The PDK used here is ASAP7 with modified .lib files: the timing, capacitance and power values were changed, while the .lef, .gds and wire RC files are unchanged. All results below are for the modified .lib, and differ from what the original PDK gives.

**src/rtl/seq_stage_controller_pkg.sv**
```systemverilog
// Shared encodings for the sequential Y86-64 stage sequencer: state codes,
// architectural status codes and the halt icode.
package seq_stage_controller_pkg;

    typedef enum logic [3:0] {
        S_INIT      = 4'd0,
        S_FETCH     = 4'd1,
        S_DECODE    = 4'd2,
        S_EXECUTE   = 4'd3,
        S_MEMORY    = 4'd4,
        S_MEM_WAIT  = 4'd5,
        S_WRITEBACK = 4'd6,
        S_PC_UPDATE = 4'd7,
        S_PC_WAIT   = 4'd8,
        S_HALTED    = 4'd9,
        S_PAUSE     = 4'd10
    } state_e;

    typedef enum logic [1:0] {
        STAT_AOK = 2'd0,
        STAT_HLT = 2'd1,
        STAT_ADR = 2'd2,
        STAT_INS = 2'd3
    } stat_e;

    localparam logic [3:0] IHALT = 4'h0;

    // Reset window, halt and single-step pause are not program execution time.
    function automatic logic counts_cycle(input state_e s);
        return !((s == S_INIT) || (s == S_HALTED) || (s == S_PAUSE));
    endfunction

endpackage

```
**src/rtl/seq_step_sync.sv**
```systemverilog
// Step button synchronizer with rising-edge pulse; only built when
// SEQ_SINGLE_STEP_EN is defined.
`ifdef SEQ_SINGLE_STEP_EN
module seq_step_sync (
    input  logic clock,
    input  logic reset,
    input  logic step_in,
    output logic step_rise
);

    logic sync1_q, sync1_d;
    logic sync2_q, sync2_d;
    logic prev_q, prev_d;
    logic rise_q, rise_d;

    // Next values for the synchronizer chain and edge detector.
    always_comb begin
        sync1_d = step_in;
        sync2_d = sync1_q;
        prev_d  = sync2_q;
        rise_d  = sync2_q & ~prev_q;
    end

    // Synchronizer, edge-history and pulse registers.
    always_ff @(posedge clock) begin
        if (!reset) begin
            sync1_q <= 1'b0;
            sync2_q <= 1'b0;
            prev_q  <= 1'b0;
            rise_q  <= 1'b0;
        end else begin
            sync1_q <= sync1_d;
            sync2_q <= sync2_d;
            prev_q  <= prev_d;
            rise_q  <= rise_d;
        end
    end

    assign step_rise = rise_q;

endmodule
`endif

```
**src/rtl/seq_stage_controller.sv**
```systemverilog
// Stage sequencer and RIP owner for the sequential Y86-64 CPU.
// Optional single-step pause state is enabled by defining SEQ_SINGLE_STEP_EN.
module seq_stage_controller
    import seq_stage_controller_pkg::*;
#(
    parameter int unsigned          PC_WIDTH    = 64,
    parameter logic [PC_WIDTH-1:0]  RESET_PC    = {PC_WIDTH{1'b0}},
    parameter int unsigned          INIT_DELAY  = 10,
    parameter int unsigned          MEM_TIMEOUT = 8,
    parameter int unsigned          CNT_WIDTH   = 32
) (
    input  logic                 clock,
    input  logic                 reset,
    input  logic [3:0]           icode,
    input  logic                 instr_valid,
    input  logic                 imem_error,
    input  logic                 dmem_error,
    input  logic                 mem_ready,
    input  logic [PC_WIDTH-1:0]  new_pc,
    input  logic                 step,
    output logic [PC_WIDTH-1:0]  pc,
    output logic                 reg_reset,
    output logic                 fetch_en,
    output logic                 decode_en,
    output logic                 exec_en,
    output logic                 mem_en,
    output logic                 wb_en,
    output logic                 pc_en,
    output logic [3:0]           state,
    output logic [1:0]           stat,
    output logic                 halted,
    output logic [CNT_WIDTH-1:0] cycle_count,
    output logic [CNT_WIDTH-1:0] instr_count
);

    localparam int unsigned INIT_W = (INIT_DELAY > 1) ? $clog2(INIT_DELAY) : 1;
    localparam int unsigned WAIT_W = (MEM_TIMEOUT > 1) ? $clog2(MEM_TIMEOUT) : 1;
    localparam logic [INIT_W-1:0]    INIT_LAST = INIT_W'(INIT_DELAY - 1);
    localparam logic [WAIT_W-1:0]    WAIT_LAST = WAIT_W'(MEM_TIMEOUT - 1);
    localparam logic [CNT_WIDTH-1:0] CNT_MAX   = {CNT_WIDTH{1'b1}};

    state_e                state_q, state_d;
    stat_e                 stat_q, stat_d;
    logic [PC_WIDTH-1:0]   pc_q, pc_d;
    logic [INIT_W-1:0]     init_cnt_q, init_cnt_d;
    logic [WAIT_W-1:0]     wait_cnt_q, wait_cnt_d;
    logic [CNT_WIDTH-1:0]  cycle_count_q, cycle_count_d;
    logic [CNT_WIDTH-1:0]  instr_count_q, instr_count_d;

`ifdef SEQ_SINGLE_STEP_EN
    logic step_pulse_s;

    seq_step_sync u_step_sync (
        .clock     (clock),
        .reset     (reset),
        .step_in   (step),
        .step_rise (step_pulse_s)
    );
`else
    logic unused_step_s;
    assign unused_step_s = step;
`endif

    // Next-state, status, PC and counter logic.
    always_comb begin
        state_d       = state_q;
        stat_d        = stat_q;
        pc_d          = pc_q;
        init_cnt_d    = init_cnt_q;
        wait_cnt_d    = wait_cnt_q;
        cycle_count_d = cycle_count_q;
        instr_count_d = instr_count_q;

        case (state_q)
            S_INIT: begin
                if (init_cnt_q == INIT_LAST) begin
                    state_d = S_FETCH;
                end else begin
                    init_cnt_d = init_cnt_q + INIT_W'(1);
                end
            end
            S_FETCH: begin
                if (imem_error) begin
                    state_d = S_HALTED;
                    stat_d  = STAT_ADR;
                end else begin
                    state_d = S_DECODE;
                end
            end
            S_DECODE: begin
                if (!instr_valid) begin
                    state_d = S_HALTED;
                    stat_d  = STAT_INS;
                end else if (icode == IHALT) begin
                    state_d = S_HALTED;
                    stat_d  = STAT_HLT;
                end else begin
                    state_d = S_EXECUTE;
                end
            end
            S_EXECUTE: state_d = S_MEMORY;
            S_MEMORY: begin
                state_d    = S_MEM_WAIT;
                wait_cnt_d = {WAIT_W{1'b0}};
            end
            // A ready arriving on the last permitted wait cycle still completes.
            S_MEM_WAIT: begin
                if (dmem_error) begin
                    state_d = S_HALTED;
                    stat_d  = STAT_ADR;
                end else if (mem_ready) begin
                    state_d = S_WRITEBACK;
                end else if (wait_cnt_q == WAIT_LAST) begin
                    state_d = S_HALTED;
                    stat_d  = STAT_ADR;
                end else begin
                    wait_cnt_d = wait_cnt_q + WAIT_W'(1);
                end
            end
            S_WRITEBACK: state_d = S_PC_UPDATE;
            S_PC_UPDATE: begin
                state_d = S_PC_WAIT;
                pc_d    = new_pc;
                if (instr_count_q != CNT_MAX) begin
                    instr_count_d = instr_count_q + CNT_WIDTH'(1);
                end else begin
                    instr_count_d = instr_count_q;
                end
            end
`ifdef SEQ_SINGLE_STEP_EN
            S_PC_WAIT: state_d = S_PAUSE;
            S_PAUSE: begin
                if (step_pulse_s) begin
                    state_d = S_FETCH;
                end else begin
                    state_d = S_PAUSE;
                end
            end
`else
            S_PC_WAIT: state_d = S_FETCH;
`endif
            S_HALTED: state_d = S_HALTED;
            default: begin
                state_d = S_HALTED;
                stat_d  = STAT_INS;
            end
        endcase

        if (counts_cycle(state_q) && (cycle_count_q != CNT_MAX)) begin
            cycle_count_d = cycle_count_q + CNT_WIDTH'(1);
        end else begin
            cycle_count_d = cycle_count_q;
        end
    end

    // State, architectural and counter registers with synchronous active-low reset.
    always_ff @(posedge clock) begin
        if (!reset) begin
            state_q       <= S_INIT;
            stat_q        <= STAT_AOK;
            pc_q          <= RESET_PC;
            init_cnt_q    <= {INIT_W{1'b0}};
            wait_cnt_q    <= {WAIT_W{1'b0}};
            cycle_count_q <= {CNT_WIDTH{1'b0}};
            instr_count_q <= {CNT_WIDTH{1'b0}};
        end else begin
            state_q       <= state_d;
            stat_q        <= stat_d;
            pc_q          <= pc_d;
            init_cnt_q    <= init_cnt_d;
            wait_cnt_q    <= wait_cnt_d;
            cycle_count_q <= cycle_count_d;
            instr_count_q <= instr_count_d;
        end
    end

    assign fetch_en    = (state_q == S_FETCH);
    assign decode_en   = (state_q == S_DECODE);
    assign exec_en     = (state_q == S_EXECUTE);
    assign mem_en      = (state_q == S_MEMORY) || (state_q == S_MEM_WAIT);
    assign wb_en       = (state_q == S_WRITEBACK);
    assign pc_en       = (state_q == S_PC_UPDATE);
    assign reg_reset   = (state_q == S_INIT);
    assign halted      = (state_q == S_HALTED);
    assign state       = state_q;
    assign stat        = stat_q;
    assign pc          = pc_q;
    assign cycle_count = cycle_count_q;
    assign instr_count = instr_count_q;

endmodule
```
**config.mk**
```make
export PLATFORM = asap7
export DESIGN_NAME = seq_stage_controller
export DESIGN_NICKNAME = d
export VERILOG_FILES = /design/src/rtl/seq_stage_controller_pkg.sv /design/src/rtl/seq_step_sync.sv /design/src/rtl/seq_stage_controller.sv
export SDC_FILE = /design/constraint.sdc
export NUM_CORES = 1
export LEC_CHECK = 0
export ABC_CLOCK_PERIOD_IN_PS = 420
export BUFFER_PORTS_ARGS = -buffer_cell BUFx2_ASAP7_75t_R
export CAP_MARGIN = 10
export CELL_PAD_IN_SITES_DETAIL_PLACEMENT = 1
export CELL_PAD_IN_SITES_GLOBAL_PLACEMENT = 2
export CORE_MARGIN = 1
export CORE_UTILIZATION = 25
export CORNER = TC
export CTS_CLUSTER_DIAMETER = 20
export CTS_CLUSTER_SIZE = 16
export DETAILED_ROUTE_END_ITERATION = 16
export MAX_ROUTING_LAYER = M5
export PLACE_DENSITY_LB_ADDON = 0.1
export SLEW_MARGIN = 20
export SYNTH_ARGS = -nofsm -noshare
export SYNTH_HDL_FRONTEND = slang
export SYNTH_SLANG_ARGS = --single-unit
export TC_NLDM_LIB_FILES = /design/modified/asap7sc7p5t_AO_RVT_TT_nldm_211120.lib /design/modified/asap7sc7p5t_INVBUF_RVT_TT_nldm_220122.lib /design/modified/asap7sc7p5t_OA_RVT_TT_nldm_211120.lib /design/modified/asap7sc7p5t_SIMPLE_RVT_TT_nldm_211120.lib /design/modified/asap7sc7p5t_SEQ_RVT_TT_nldm_220123.lib
```
**constraint.sdc**
```tcl
# times in ps, capacitances in fF
create_clock -name clock -period 420 [get_ports clock]
set_input_delay 126 -clock clock [delete_from_list [all_inputs] [get_ports clock]]
set_output_delay 126 -clock clock [all_outputs]
set_load 1 [all_outputs]
```
**asap7_excerpts/config.mk**
```make
# Excerpt of asap7/config.mk
# A value set with ?= is a default, which the design's own settings replace.
export DONT_USE_CELLS          = *x1p*_ASAP7* *xp*_ASAP7*
export DONT_USE_CELLS          += SDF* ICG*
export IO_PLACER_H             ?= M4
export IO_PLACER_V             ?= M5
export PLACE_DENSITY ?= 0.60
export MIN_ROUTING_LAYER       ?= M2
export MIN_CLK_ROUTING_LAYER   ?= M4
export MAX_ROUTING_LAYER       ?= M7
```
**asap7_excerpts/tech.lef**
```lef
# Excerpt of asap7/lef/asap7_tech_1x_201209.lef
LAYER M2
  TYPE ROUTING ;
  DIRECTION HORIZONTAL ;
  WIDTH 0.018 ;
  PITCH 0.045 0.036 ;
END M2
LAYER M3
  TYPE ROUTING ;
  DIRECTION VERTICAL ;
  PITCH 0.036 ;
  WIDTH 0.018 ;
END M3
LAYER M4
  TYPE ROUTING ;
  DIRECTION HORIZONTAL ;
  PITCH 0.048 ;
  WIDTH 0.024 ;
END M4
LAYER M5
  TYPE ROUTING ;
  DIRECTION VERTICAL ;
  PITCH 0.048 ;
  WIDTH 0.024 ;
END M5
LAYER M6
  TYPE ROUTING ;
  DIRECTION HORIZONTAL ;
  PITCH 0.064 ;
  WIDTH 0.032 ;
END M6
LAYER M7
  TYPE ROUTING ;
  DIRECTION VERTICAL ;
  PITCH 0.064 ;
  WIDTH 0.032 ;
  TYPE ROUTING ;
  DIRECTION VERTICAL ;
END M7
# Excerpt of asap7/lef/asap7sc7p5t_28_R_1x_220121a.lef
SITE asap7sc7p5t
  CLASS CORE ;
  SIZE 0.054 BY 0.270 ;
END asap7sc7p5t
```
**asap7_excerpts/setRC.tcl**
```tcl
# Excerpt of asap7/setRC.tcl
# kohm/um and fF/um, for estimates until the routed wires are extracted.
set_layer_rc -layer M2 -resistance 4.62311E-02 -capacitance 1.84542E-01
set_layer_rc -layer M3 -resistance 3.63251E-02 -capacitance 1.53955E-01
set_layer_rc -layer M4 -resistance 2.03083E-02 -capacitance 1.89434E-01
set_layer_rc -layer M5 -resistance 1.93005E-02 -capacitance 1.71593E-01
set_layer_rc -layer M6 -resistance 1.18619E-02 -capacitance 1.76146E-01
set_layer_rc -layer M7 -resistance 1.25311E-02 -capacitance 1.47030E-01
set_wire_rc -signal -resistance 3.23151E-02 -capacitance 1.73323E-01
set_wire_rc -clock -resistance 5.13971E-02 -capacitance 1.44549E-01
```
**asap7_excerpts/modified/cells.lib**
```liberty
/* modified .lib: these are not the original PDK's values */
/* Excerpt of the modified library that the flow read. Cells: for some kinds of gate, the type with
   the most total area after synthesis of run 1. It also covers part of the worst setup path after
   synthesis of run 1. Delay tables are given for some arcs of that path, cut to the rows and
   columns near its slews and loads. Further tables are examples, with their first few index points
   only. All files have the units and conditions of the first. Everything else is left out. */
/* /design/modified/asap7sc7p5t_AO_RVT_TT_nldm_211120.lib (modified) */
library (asap7sc7p5t_AO_RVT_TT_nldm_211120) {
  delay_model : table_lookup;
  capacitive_load_unit (1,ff);
  leakage_power_unit : "1pW";
  time_unit : "1ps";
  voltage_unit : "1V";
  nom_voltage : 0.7;
  lu_table_template (delay_template_7x7_x1) {
    variable_1 : input_net_transition;
    variable_2 : total_output_net_capacitance;
  }
  cell (AO21x1_ASAP7_75t_R) {
    area : 0.08748;
    leakage_power () {
      value : 200.199;
    }
    pin (Y) {
      direction : output;
      function : "(A1 * A2) + (B)";
      max_capacitance : 46.08;
      timing () {
        related_pin : "A1";
        timing_sense : positive_unate;
        timing_type : combinational;
        cell_rise (delay_template_7x7_x1) {
          index_1 ("5, 10, 20");
          index_2 ("0.72, 1.44, 2.88");
          values ( \
            "17.6699, 21.1381, 27.4401", \
            "18.844, 22.3105, 28.6067", \
            "21.0007, 24.4709, 30.7799" \
          );
        }
      }
    }
    pin (A1) {
      direction : input;
      capacitance : 0.428139;
    }
    pin (A2) {
      direction : input;
      capacitance : 0.438915;
    }
    pin (B) {
      direction : input;
      capacitance : 0.439467;
    }
  }
}
/* /design/modified/asap7sc7p5t_INVBUF_RVT_TT_nldm_220122.lib (modified) */
library (asap7sc7p5t_INVBUF_RVT_TT_nldm_211120) {
  lu_table_template (delay_template_7x7_x1) {
    variable_1 : input_net_transition;
    variable_2 : total_output_net_capacitance;
  }
  power_lut_template (power_template_7x7_x1) {
    variable_1 : input_transition_time;
    variable_2 : total_output_net_capacitance;
  }
  cell (BUFx2_ASAP7_75t_R) {
    area : 0.0729;
    leakage_power () {
      value : 231.924;
    }
    pin (Y) {
      direction : output;
      function : "A";
      max_capacitance : 92.16;
      timing () {
        related_pin : "A";
        timing_sense : positive_unate;
        timing_type : combinational;
        cell_rise (delay_template_7x7_x1) {
          index_1 ("5, 10, 20, 40");
          index_2 ("2.88, 5.76");
          values ( \
            "16.1908, 20.9678", \
            "17.5564, 22.4209", \
            "20.1569, 24.9127", \
            "24.5216, 29.3271" \
          );
        }
      }
      internal_power () {
        related_pin : "A";
        rise_power (power_template_7x7_x1) {
          index_1 ("5, 10");
          index_2 ("1.44, 2.88, 5.76");
          values ( \
            "0.154676, 0.162073, 0.168752", \
            "0.151432, 0.158214, 0.165779" \
          );
        }
      }
    }
    pin (A) {
      direction : input;
      capacitance : 0.528936;
    }
  }
  cell (BUFx3_ASAP7_75t_R) {
    area : 0.08748;
    pin (Y) {
      direction : output;
      function : "A";
      max_capacitance : 92.16;
      timing () {
        related_pin : "A";
        timing_sense : positive_unate;
        timing_type : combinational;
        cell_fall (delay_template_7x7_x1) {
          index_1 ("5, 10, 20, 40");
          index_2 ("2.88, 5.76");
          values ( \
            "14.9047, 17.8741", \
            "16.2475, 19.2156", \
            "19.1468, 22.0985", \
            "24.1405, 27.1901" \
          );
        }
      }
    }
    pin (A) {
      direction : input;
      capacitance : 0.623294;
    }
  }
  cell (INVx1_ASAP7_75t_R) {
    area : 0.04374;
    leakage_power () {
      value : 55.7631;
    }
    pin (Y) {
      direction : output;
      function : "!A";
      max_capacitance : 46.08;
      timing () {
        related_pin : "A";
        timing_sense : negative_unate;
        timing_type : combinational;
        cell_rise (delay_template_7x7_x1) {
          index_1 ("10, 20, 40");
          index_2 ("0.72, 1.44, 2.88");
          values ( \
            "5.65458, 7.55034, 11.2534", \
            "7.53558, 9.92459, 13.757", \
            "10.1984, 13.4541, 18.3535" \
          );
        }
      }
    }
    pin (A) {
      direction : input;
      capacitance : 0.489743;
    }
  }
}
/* /design/modified/asap7sc7p5t_OA_RVT_TT_nldm_211120.lib (modified) */
library (asap7sc7p5t_OA_RVT_TT_nldm_211120) {
  lu_table_template (delay_template_7x7_x1) {
    variable_1 : input_net_transition;
    variable_2 : total_output_net_capacitance;
  }
  power_lut_template (power_template_7x7_x1) {
    variable_1 : input_transition_time;
    variable_2 : total_output_net_capacitance;
  }
  cell (OA211x2_ASAP7_75t_R) {
    area : 0.11664;
    leakage_power () {
      value : 212.318;
    }
    pin (Y) {
      direction : output;
      function : "(A1 * B * C) + (A2 * B * C)";
      max_capacitance : 92.16;
      timing () {
        related_pin : "A1";
        timing_sense : positive_unate;
        timing_type : combinational;
        cell_rise (delay_template_7x7_x1) {
          index_1 ("5, 10, 20");
          index_2 ("1.44, 2.88, 5.76");
          values ( \
            "23.4443, 27.1753, 33.4047", \
            "24.7, 28.4357, 34.6576", \
            "27.4582, 31.1804, 37.384" \
          );
        }
      }
      internal_power () {
        related_pin : "C";
        when : "(!A1 * A2 * B)";
        rise_power (power_template_7x7_x1) {
          index_1 ("5, 10, 20");
          index_2 ("1.44, 2.88");
          values ( \
            "0.158732, 0.163946", \
            "0.15707, 0.162401", \
            "0.155886, 0.160808" \
          );
        }
      }
    }
    pin (A1) {
      direction : input;
      capacitance : 0.409997;
    }
    pin (A2) {
      direction : input;
      capacitance : 0.434203;
    }
    pin (B) {
      direction : input;
      capacitance : 0.330802;
    }
    pin (C) {
      direction : input;
      capacitance : 0.339741;
    }
  }
}
/* /design/modified/asap7sc7p5t_SIMPLE_RVT_TT_nldm_211120.lib (modified) */
library (asap7sc7p5t_SIMPLE_RVT_TT_nldm_211120) {
  lu_table_template (delay_template_7x7_x1) {
    variable_1 : input_net_transition;
    variable_2 : total_output_net_capacitance;
  }
  cell (AND3x1_ASAP7_75t_R) {
    area : 0.08748;
    leakage_power () {
      value : 142.072;
    }
    pin (Y) {
      direction : output;
      function : "(A * B * C)";
      max_capacitance : 46.08;
      timing () {
        related_pin : "A";
        timing_sense : positive_unate;
        timing_type : combinational;
        cell_rise (delay_template_7x7_x1) {
          index_1 ("5, 10");
          index_2 ("0.72, 1.44, 2.88");
          values ( \
            "23.6555, 27.7404, 34.7265", \
            "25.0549, 29.191, 36.0968" \
          );
        }
      }
    }
    pin (A) {
      direction : input;
      capacitance : 0.560267;
    }
    pin (B) {
      direction : input;
      capacitance : 0.525364;
    }
    pin (C) {
      direction : input;
      capacitance : 0.524675;
    }
  }
  cell (NAND2x1_ASAP7_75t_R) {
    area : 0.08748;
    leakage_power () {
      value : 132.291;
    }
    pin (Y) {
      direction : output;
      function : "(!A) + (!B)";
      max_capacitance : 46.08;
      timing () {
        related_pin : "A";
        timing_sense : negative_unate;
        timing_type : combinational;
        cell_rise (delay_template_7x7_x1) {
          index_1 ("5, 10");
          index_2 ("0.72, 1.44");
          values ( \
            "9.13185, 11.7403", \
            "10.6414, 13.3355" \
          );
        }
      }
    }
    pin (A) {
      direction : input;
      capacitance : 0.910968;
    }
    pin (B) {
      direction : input;
      capacitance : 0.911105;
    }
  }
  cell (NOR2x1_ASAP7_75t_R) {
    area : 0.08748;
    leakage_power () {
      value : 95.1928;
    }
    pin (Y) {
      direction : output;
      function : "(!A * !B)";
      max_capacitance : 46.08;
      timing () {
        related_pin : "A";
        timing_sense : negative_unate;
        timing_type : combinational;
        cell_rise (delay_template_7x7_x1) {
          index_1 ("5, 10");
          index_2 ("0.72, 1.44, 2.88");
          values ( \
            "6.36236, 8.28569, 12.0747", \
            "7.39311, 9.33163, 13.1403" \
          );
        }
      }
    }
    pin (A) {
      direction : input;
      capacitance : 0.670911;
    }
    pin (B) {
      direction : input;
      capacitance : 0.681511;
    }
  }
  cell (OR2x2_ASAP7_75t_R) {
    area : 0.08748;
    leakage_power () {
      value : 163.703;
    }
    pin (Y) {
      direction : output;
      function : "(A) + (B)";
      max_capacitance : 92.16;
    }
    pin (A) {
      direction : input;
      capacitance : 0.405374;
    }
    pin (B) {
      direction : input;
      capacitance : 0.416611;
    }
  }
  cell (OR4x1_ASAP7_75t_R) {
    area : 0.10206;
    pin (Y) {
      direction : output;
      function : "(A) + (B) + (C) + (D)";
      max_capacitance : 46.08;
      timing () {
        related_pin : "C";
        timing_sense : positive_unate;
        timing_type : combinational;
        cell_fall (delay_template_7x7_x1) {
          index_1 ("10, 20, 40");
          index_2 ("1.44, 2.88, 5.76");
          values ( \
            "26.7103, 31.0047, 38.1773", \
            "28.0342, 32.317, 39.4964", \
            "30.5336, 34.8094, 41.9745" \
          );
        }
      }
    }
    pin (A) {
      direction : input;
      capacitance : 0.47694;
    }
    pin (B) {
      direction : input;
      capacitance : 0.441484;
    }
    pin (C) {
      direction : input;
      capacitance : 0.438222;
    }
    pin (D) {
      direction : input;
      capacitance : 0.453786;
    }
  }
  cell (XNOR2x2_ASAP7_75t_R) {
    area : 0.16038;
    leakage_power () {
      value : 373.728;
    }
    pin (Y) {
      direction : output;
      function : "(A * B) + (!A * !B)";
      max_capacitance : 92.16;
      timing () {
        related_pin : "A";
        timing_sense : positive_unate;
        timing_type : combinational;
        when : "B";
        cell_rise (delay_template_7x7_x1) {
          index_1 ("5, 10, 20");
          index_2 ("1.44, 2.88, 5.76");
          values ( \
            "13.6299, 15.9301, 19.8804", \
            "14.3485, 16.6485, 20.5995", \
            "15.7478, 18.0401, 21.9765" \
          );
        }
      }
    }
    pin (A) {
      direction : input;
      capacitance : 0.641952;
    }
    pin (B) {
      direction : input;
      capacitance : 0.62063;
    }
  }
}
/* /design/modified/asap7sc7p5t_SEQ_RVT_TT_nldm_220123.lib (modified) */
library (asap7sc7p5t_SEQ_RVT_TT_nldm_220123) {
  lu_table_template (delay_template_7x7) {
    variable_1 : input_net_transition;
    variable_2 : total_output_net_capacitance;
  }
  power_lut_template (passive_power_template_7x1) {
    variable_1 : input_transition_time;
  }
  cell (DFFHQNx1_ASAP7_75t_R) {
    area : 0.2916;
    leakage_power () {
      value : 220.548;
    }
    pin (QN) {
      direction : output;
      function : "IQN";
      max_capacitance : 46.08;
      timing () {
        related_pin : "CLK";
        timing_sense : non_unate;
        timing_type : rising_edge;
        cell_fall (delay_template_7x7) {
          index_1 ("5, 10");
          index_2 ("0.72, 1.44");
          values ( \
            "34.0474, 37.9718", \
            "35.3515, 39.2749" \
          );
        }
      }
    }
    pin (CLK) {
      direction : input;
      capacitance : 0.460494;
      internal_power () {
        when : "(!D * !QN)";
        fall_power (passive_power_template_7x1) {
          index_1 ("5, 10, 20");
          values ( \
            "0.441854, 0.439212, 0.43467" \
          );
        }
      }
    }
    pin (D) {
      direction : input;
      capacitance : 0.542057;
    }
    ff (IQN,IQNN) {
      clocked_on : "CLK";
      next_state : "!D";
    }
  }
}
```
Results with the modified .lib:
# == After elaboration in Yosys (flattened, before gate mapping) ==
# Cells that the tools add are included.
# totals
ff_bits,141
inputBits,75
output_inout_bits,142
wordCells,69
# classes
add_sub_neg,4
n_eq_ne,23
n_mux,19
n_bitwise,2
n_reduce_logical,14
# op_table
cell,n
"adder 32 x 1 -> 32 bit, second input constant",2
"inequality test 32 bit, second input constant",2
case mux 4 bit (9 select lines),1
2-to-1 mux 4 bit,7
"== test 4 x 3 -> 1 bit, second input constant",4
"== test 4 bit, second input constant",4
2-to-1 mux 2 bit,6
2-to-1 mux 3 bit,3
"== test 4 x 2 -> 1 bit, second input constant",2
logical NOT 4 bit,2
"inequality test 2 bit, second input constant",4
case mux 2 bit (4 select lines),1
OR reduction 7 bit,1
"inequality test 3 bit, second input constant",2
case mux 3 bit (2 select lines),1
AND reduction 2 bit,3
AND reduction 5 bit,1
"adder 4 x 1 -> 4 bit, second input constant",1
"== test 4 x 1 -> 1 bit, second input constant",1
"inequality test 4 bit, second input constant",1
AND reduction 4 bit,1
"adder 3 x 1 -> 3 bit, second input constant",1
"== test 3 bit, second input constant",1
logical OR 1 bit,3
other kinds (6),7

# == Depth between registers and ports, before layout ==
# Gate-level depths: netlist of run 1.
# logic_depth
ltp_word,5
ltp_mapped,9
depth_no_buf,6

# == Least setup slack after synthesis of run 1 ==
# No wires, ideal clock.
# synth_timing
path_kind,reg-to-output
start,"register state_q[2], in the netlist state[2]"
end,output pc_en
t_arrival_ps,145.9
t_required_ps,294.0
path_slack_ps,148.1
path_stages_with_launch,6
path_buffers,3
path_cell_list,DFFHQNx1 > BUFx3 > OR4x1 > INVx1 > BUFx2 > BUFx2
# synth_between
elab_chain_len,1
# synth_rtl
element,line_no,source
"start, declared",seq_stage_controller.sv:42,"state_e state_q, state_d;"
"start signal, assigned",seq_stage_controller.sv:167,state_q <= state_d;
== test 4 x 3 -> 1 bit,seq_stage_controller.sv:182,assign pc_en = (state_q == S_PC_UPDATE);
"end, declared",seq_stage_controller.sv:28,"output logic pc_en,"
# Every way passes these cells.

# == Final worst setup path of run 1 ==
# layout_timing
start,"register state_q[3], in the netlist state[3]"
end,output pc_en
# The elaborated chain is that of the path after synthesis.

# == Use of the excerpt's cells after synthesis of run 1 ==
# synth_cells_by_type
lib_cell,n,area_um2
DFFHQNx1,141,41.116
OA211x2,79,9.215
BUFx2,115,8.384
OR2x2,74,6.474
INVx1,143,6.255
OR4x1,40,4.082
AND3x1,38,3.324
XNOR2x2,18,2.887
NAND2x1,19,1.662
AO21x1,18,1.575
NOR2x1,11,0.962
BUFx3,4,0.350
types not in the excerpt (21),135,14.478
total,835,100.762

# == Worst setup path after synthesis of run 1, arc by arc ==
# No wires, ideal clock.
# synth_launch
path_kind,reg-to-output
launch_clock_arrival_ps,0.0
# synth_arcs
lib_cell,arc,edge_in_out,input_slew_ps,output_load_fF,arc_delay_ps,out_arrival_ps
DFFHQNx1,CLK->QN,rise->fall,0.0,0.62,32.2,32.2
BUFx3,A->Y,fall->fall,13.4,5.64,20.1,52.3
OR4x1,C->Y,fall->fall,13.6,3.84,33.9,86.2
INVx1,A->Y,fall->rise,22.7,2.63,13.7,99.9
BUFx2,A->Y,rise->rise,18.1,4.72,22.7,122.6
BUFx2,A->Y,rise->rise,19.4,4.91,23.4,145.9
# synth_path_end
t_arrival_ps,145.9
t_required_ps,294.0
path_slack_ps,148.1

Results with the modified .lib:
==> results_dict.tcl, run 1 <==
set metrics [dict create \
    routabilityCongestion 0.570 \
    postSynthAreaPerCell_um2 0.121 \
    max_freq_mhz 2720 \
    fin_nets 1030 \
    netSwitchingFraction_pct 31.1 \
    cts_tree "built" \
    cp_max_fo 11 \
    area_delta_synth_final_pct 15.8 \
    grt_max_degree 71 \
    crit_type "reg2out" \
    drc 0 \
    clk_latency_ps 67 \
    via_per_inst 6.53 \
    vias 7274 \
    placedCellCount 1084 \
    routed_wirelength_um 2630 \
    initial_core_util_pct 25.2 \
    maxCapViolCount 0 \
    min_path_type "reg2reg" \
    required_ps 294 \
    cts_setup_buffers 0 \
    ctsResizeCount 0 \
    antennaDiodeCount 0 \
    internal_power_uw 540 \
    die_area_um2 487 \
    finClkSkew_ps 5.37 \
    crit_arrival_ps 241 \
    fin_util_pct 29.2 \
    syn_inst 835 \
    period_needed_ps 367 \
    slew_headroom_pct 54.1 \
    grt_overflow_total 0 \
    ant_nets 0 \
    grt_use_total_pct 8.53 \
    pin_count 217 \
    drv_slew 0 \
    clockBufferDepth 2 \
    rsz0062_at_grt "no" \
    pwr-share-clk_pct 39.4 \
    switchingPower_uw 244 \
    p_leak_nw 159 \
    die_x_um 22.1 \
    die_h_um 22.1 \
    grt_pass1_vias 7178 \
    ctsHoldBuffers 0 \
    tightest_slew_ps 147 \
    timing.hold.ws_ps 46.4 \
    synthDistinctLibCells 33 \
    setup_viol 0 \
    synth-main-ff-cell "DFFHQNx1" \
    cts_buffers 17 \
    drt_pass1_iterations 3 \
    total_power_uw 785 \
    ir_worst_vdd_mv 2.03 \
    cts.root.buffer_cell "BUFx4" \
    drive_gt1_share_pct 48.4 \
    start_kind "flop" \
    dp_hpwl_um 1910 \
    finalHoldViolations 0 \
    clk_pin_slew_ps 12 \
    yosysSeqAreaShare_pct 40.8 \
    outcome "finished, final reports clean" \
    synth_async_sr_flop_share_pct 0 \
    fin_tns_setup_ps 0 \
    post-route-period-util_pct 87.4 \
    p_per_area_nw_per_um2 6720 \
    ys_top_cells_by_area "DFFHQNx1, OA211x2, BUFx2" \
    io_buffer_count 215 \
    cts_sinks 141 \
    final-instance-count-excl-fill 1114 \
    seq_power_share_pct 43.8 \
    worstSetupEndpointType "primary output" \
    core_area_um2 400 \
    synth_fp_nets 910 \
    dr.first_iter.drc_count 84 \
    grt_pass1_wl_um 3990 \
    yosysWarningCount 1 \
    wire_per_inst_um 2.36 \
    netlist.top_cell.by_area "DFFHQNx1" \
    synth_area_um2 101 \
    ys_seq_elements 141 \
    power_frac_comb_pct 16.8 \
    rows 74 \
    htreeDepth 4 \
    synth_top_area_share_pct 40.8 \
]
[kinds of logic (layout without fill, tap and decap cells)]
| logic type | Yosys count | count (layout) | synth area share, % |
|---|---|---|---|
| compound gates | 147 | 147 | 16.6 |
| flops | 141 | 141 | 40.8 |
| simple gates | 262 | 262 | 24.3 |
| xor+xnor | 19 | 19 | 3.02 |
| buf+inv | 266 | 397 | 15.3 |
[synth_stat cells (11+ instances only)]
library cell / instances
AO21x1: 18
INVx1: 143
OR4x1: 40
AND2x2: 26
OR2x2: 74
OA211x2: 79
AND3x1: 38
NOR2x1: 11
BUFx2: 115
OR3x1: 24
DFFHQNx1: 141
OAI21x1: 25
XNOR2x2: 18
OR5x1: 12
NAND2x1: 19
[metrics by stage]
step	instance area (um2)	setup slack (ps)
final	117	52.9
after global routing	117	33.4
after CTS	117	41.7
after detailed placement	112	106
after global placement	112	115
after floorplan	101	148
[state kept, by name, indices dropped and copies added, names as in the netlist]
register	count
state	4
instr_count	32
init_cnt_q	4
pc	64
stat	2
cycle_count	32
wait_cnt_q	3
[critical path, cell delays in order, from the launching register on]
cell and delay (ps):
DFFHQNx1 63, INVx1 28, OR4x1 31, INVx1 27, BUFx2 24
[area by class of cell]
| cell class | instances | area [um2] |
|---|---|---|
| fill | 2251 | 284 |
| multi-input combinational | 428 | 44.3 |
| sequential | 141 | 41.1 |
| timing repair buffer | 222 | 16.4 |
| inverter | 145 | 6.37 |
| tap | 148 | 4.32 |
| clock buffer | 17 | 3.37 |
| clock inverter | 13 | 0.889 |
[worst paths after layout]
check / cells after the start / startpoint / to / slack (ps)
max: 4 / state[3]$_SDFFE_PN0P_ / pc_en / 53
min: 1 / cycle_count[13]$_SDFFE_PN0P_ / cycle_count[13]$_SDFFE_PN0P_ / 46
max reg2reg: 6 / state[3]$_SDFFE_PN0P_ / instr_count[15]$_SDFFE_PN0P_ / 85
min reg2reg: 1 / cycle_count[13]$_SDFFE_PN0P_ / cycle_count[13]$_SDFFE_PN0P_ / 46
[placed cells by master, fill, tap and decap left out]
cell        n
BUFx3       5
AND4x2      1
INVx1     144
INVx2       8
AND3x1     38
AOI21x1     9
AOI211x1    3
NAND2x1    19
AND2x2     26
AND3x2      1
AO21x1     18
BUFx2     215
OA21x2      8
BUFx10     16
BUFx4       1
AO32x1      1
AND2x4      1
NOR2x2      1
XOR2x2      1
XNOR2x2    18
AND4x1      4
BUFx6f      2
OR4x1      40
OAI21x1    25
INVx4       2
NOR2x1     11
OR2x2      74
AO211x2     1
AO21x2      3
INVx3       3
AND5x1      7
INVx5       1
OR4x2       1
OR3x1      24
DFFHQNx1  141
NOR3x1      2
OR5x1      12
OA211x2    79
[power by group through the flow]
stage	combinational, mW	clock, mW	sequential (mW)
floorplan	0.115	0	0.341
detailed placement	0.134	0	0.351
global route	0.142	0.331	0.344
CTS	0.134	0.319	0.343
finish	0.132	0.309	0.343
global placement	0.134	0	0.351
[per-layer routing]
metal	up-vias	wire length, um	track usage [%]
M2	3899	1190	15.5
M3	303	1150	12.1
M1	2934	-	-
M7	-	0	-
M6	0	0	-
M4	138	164	2.21
M5	0	120	2.46
No activity file was read; power rests on OpenSTA's default activity.
==> inputs of run 2 (changes only) <==
--- a/config.mk
+++ b/config.mk
@@ -5,13 +5,14 @@
 export SDC_FILE = /design/constraint.sdc
 export NUM_CORES = 1
 export LEC_CHECK = 0
+export ABC_AREA = 1
 export ABC_CLOCK_PERIOD_IN_PS = 420
 export BUFFER_PORTS_ARGS = -buffer_cell BUFx2_ASAP7_75t_R
 export CAP_MARGIN = 10
 export CELL_PAD_IN_SITES_DETAIL_PLACEMENT = 1
 export CELL_PAD_IN_SITES_GLOBAL_PLACEMENT = 2
 export CORE_MARGIN = 1
-export CORE_UTILIZATION = 25
+export CORE_UTILIZATION = 30
 export CORNER = TC
 export CTS_CLUSTER_DIAMETER = 20
 export CTS_CLUSTER_SIZE = 16
Results with the modified .lib:
==> run 2 against run 1 <==
Net effect:
- sequential power shrank 8.7%
- via count grew 17%
- utilization rose by 6.3 points
- area after synthesis increased by 28%
- worst setup slack improved by 25 ps
- sequential cell count did not move
- final area up 29%
- register-to-register slack improved by 80 ps
- critical path depth unchanged
- die area up 6.2%
- power decreased by 15%
- routed wire length up 14%
- critical path type unchanged
- highest routed layer unchanged
==> results_dict.tcl, run 2 <==
set metrics [dict create \
    min_path_type "reg2reg" \
    netlist.top_cell.by_area "DFFHQNx1" \
    die_x_um 22.7 \
    p_per_area_nw_per_um2 4430 \
    yosysSeqAreaShare_pct 31.8 \
    clockBufferDepth 2 \
    seq_power_share_pct 46.9 \
    cts_setup_buffers 0 \
    p_leak_nw 189 \
    ir_worst_vdd_mv 2.26 \
    ys_seq_elements 141 \
    internal_power_uw 480 \
    r2r_slack_ps 164 \
    area_delta_synth_final_pct 16.5 \
    post-route-period-util_pct 81.5 \
    via_per_inst 5.98 \
    final_cell_mix "NOR2x1, BUFx2, INVx1" \
    antennaDiodeCount 0 \
    max_freq_mhz 2920 \
    syn_inst 1059 \
    die_area_um2 517 \
    vias 8508 \
    clk_pin_slew_ps 12 \
    drt_pass1_iterations 2 \
    crit_type "reg2out" \
    fin_nets 1333 \
    fin_tns_setup_ps 0 \
    synthDistinctLibCells 32 \
    die_h_um 22.7 \
    maxCapViolCount 0 \
    io_buffer_count 215 \
    cp_max_fo 16 \
    largest_reg_flops 64 \
    synth_fp_nets 1134 \
    finalHoldViolations 0 \
    synth_area_um2 129 \
    routed_wirelength_um 3000 \
    synth_commonest_cells "NOR2x1, INVx1, DFFHQNx1, OA21x2, NOR3x1" \
    finClkSkew_ps 5.27 \
    routabilityCongestion 0.582 \
    drive_gt1_share_pct 40.2 \
    pin_count 217 \
    synth-main-ff-cell "DFFHQNx1" \
    netSwitchingFraction_pct 27.8 \
    placedCellCount 1391 \
    cts_buffers 17 \
    required_ps 294 \
    start_kind "flop" \
    grt_max_degree 65 \
    rows 76 \
    setup_viol 0 \
    grt_use_total_pct 9.62 \
    switchingPower_uw 185 \
    yosysWarningCount 1 \
    initial_core_util_pct 30.4 \
    crit_arrival_ps 216 \
    postSynthAreaPerCell_um2 0.122 \
    core_area_um2 424 \
    pwr-share-clk_pct 48.9 \
    clk_latency_ps 70 \
    ant_nets 0 \
    cts_tree "built" \
    drc 0 \
    synth_top_area_share_pct 31.8 \
    tightest_slew_ps 123 \
    cts.root.buffer_cell "BUFx4" \
    dp_hpwl_um 2270 \
    period_needed_ps 342 \
    drv_slew 0 \
    grt_pass1_wl_um 4620 \
    layout_commonest_cell "NOR2x1" \
    grt_pass1_vias 8680 \
    outcome "finished, final reports clean" \
    dr.first_iter.drc_count 66 \
    busiest_layer "M2" \
    use_m3_pct 14.8 \
    yosysMostFrequentCell "NOR2x1" \
    ctsHoldBuffers 0 \
    m2_usage_pct 15.1 \
    rsz0062_at_grt "no" \
    slew_headroom_pct 61.7 \
    grt_overflow_total 0 \
    timing.hold.ws_ps 42.5 \
    worstSetupEndpointType "primary output" \
    ys_top_cells_by_area "DFFHQNx1, NOR2x1, OA21x2" \
    htreeDepth 4 \
    power_frac_comb_pct 4.2 \
    total_power_uw 666 \
    synth_async_sr_flop_share_pct 0 \
    cts_sinks 141 \
    final-instance-count-excl-fill 1422 \
    ctsResizeCount 0 \
    wire_per_inst_um 2.11 \
    grt_util_m4_pct 2.91 \
]
==> run 2: layout make-up <==
class | instances | area (um2)
clock buffers | 17 | 3.37
clock inverters | 14 | 1.15
fillers | 2648 | 274
inverters | 210 | 9.52
multi-input cells | 667 | 74.4
flip-flops and latches | 141 | 41.1
well taps | 152 | 4.43
repair buffers | 221 | 16.4
==> run 2: worst max-delay path: stages, from the launching register on <==
cell	delay, ps
DFFHQNx1	62
NOR2x2	15
INVx2	7
NOR2x1	31
BUFx2	28
==> run 2: kinds of logic (layout without fill, tap and decap cells) <==
| group | after synthesis | in the layout | synth area share, % |
|---|---|---|---|
| simple gates | 461 | 461 | 38.5 |
| xor+xnor | 55 | 55 | 6.84 |
| compound gates | 151 | 151 | 12.3 |
| flops | 141 | 141 | 31.8 |
| buf+inv | 251 | 462 | 10.5 |
==> run 2: worst paths after layout <==
check,startpoint,to,cells after the start
worst max-delay path,state[0]$_SDFFE_PN0P_,pc_en,4
worst min-delay path,wait_cnt_q[2]$_SDFFE_PN0P_,wait_cnt_q[2]$_SDFFE_PN0P_,3
worst max register to register,state[0]$_SDFFE_PN0P_,pc[8]$_SDFFE_PN0P_,6
worst min register to register,wait_cnt_q[2]$_SDFFE_PN0P_,wait_cnt_q[2]$_SDFFE_PN0P_,3
==> run 2: power by group through the flow <==
stage / Combinational, mW / Sequential, mW / Clock, mW
finish: 0.0281 / 0.313 / 0.325
global route: 0.0303 / 0.312 / 0.352
CTS: 0.0288 / 0.313 / 0.339
detailed placement: 0.0286 / 0.321 / 0
global placement: 0.0286 / 0.321 / 0
floorplan: 0.0160 / 0.320 / 0
==> run 2: metrics by stage <==
stage,worst slack [ps],utilization [%],cell area (um2)
CTS,68.5,35.4,150
global route,57.2,35.4,150
finish,77.6,35.4,150
detailed placement,108,34.4,146
floorplan,173,-,129
global placement,106,34.4,146
==> run 2: metal layers <==
| layer | share of wire (%) | routed length [um] | up-vias |
|---|---|---|---|
| M7 | 0 | 0 | - |
| M6 | 0 | 0 | 0 |
| M5 | 6.0 | 180 | 0 |
| M4 | 6.1 | 182 | 161 |
| M3 | 48 | 1440 | 304 |
| M2 | 40 | 1200 | 4458 |
| M1 | - | - | 3585 |
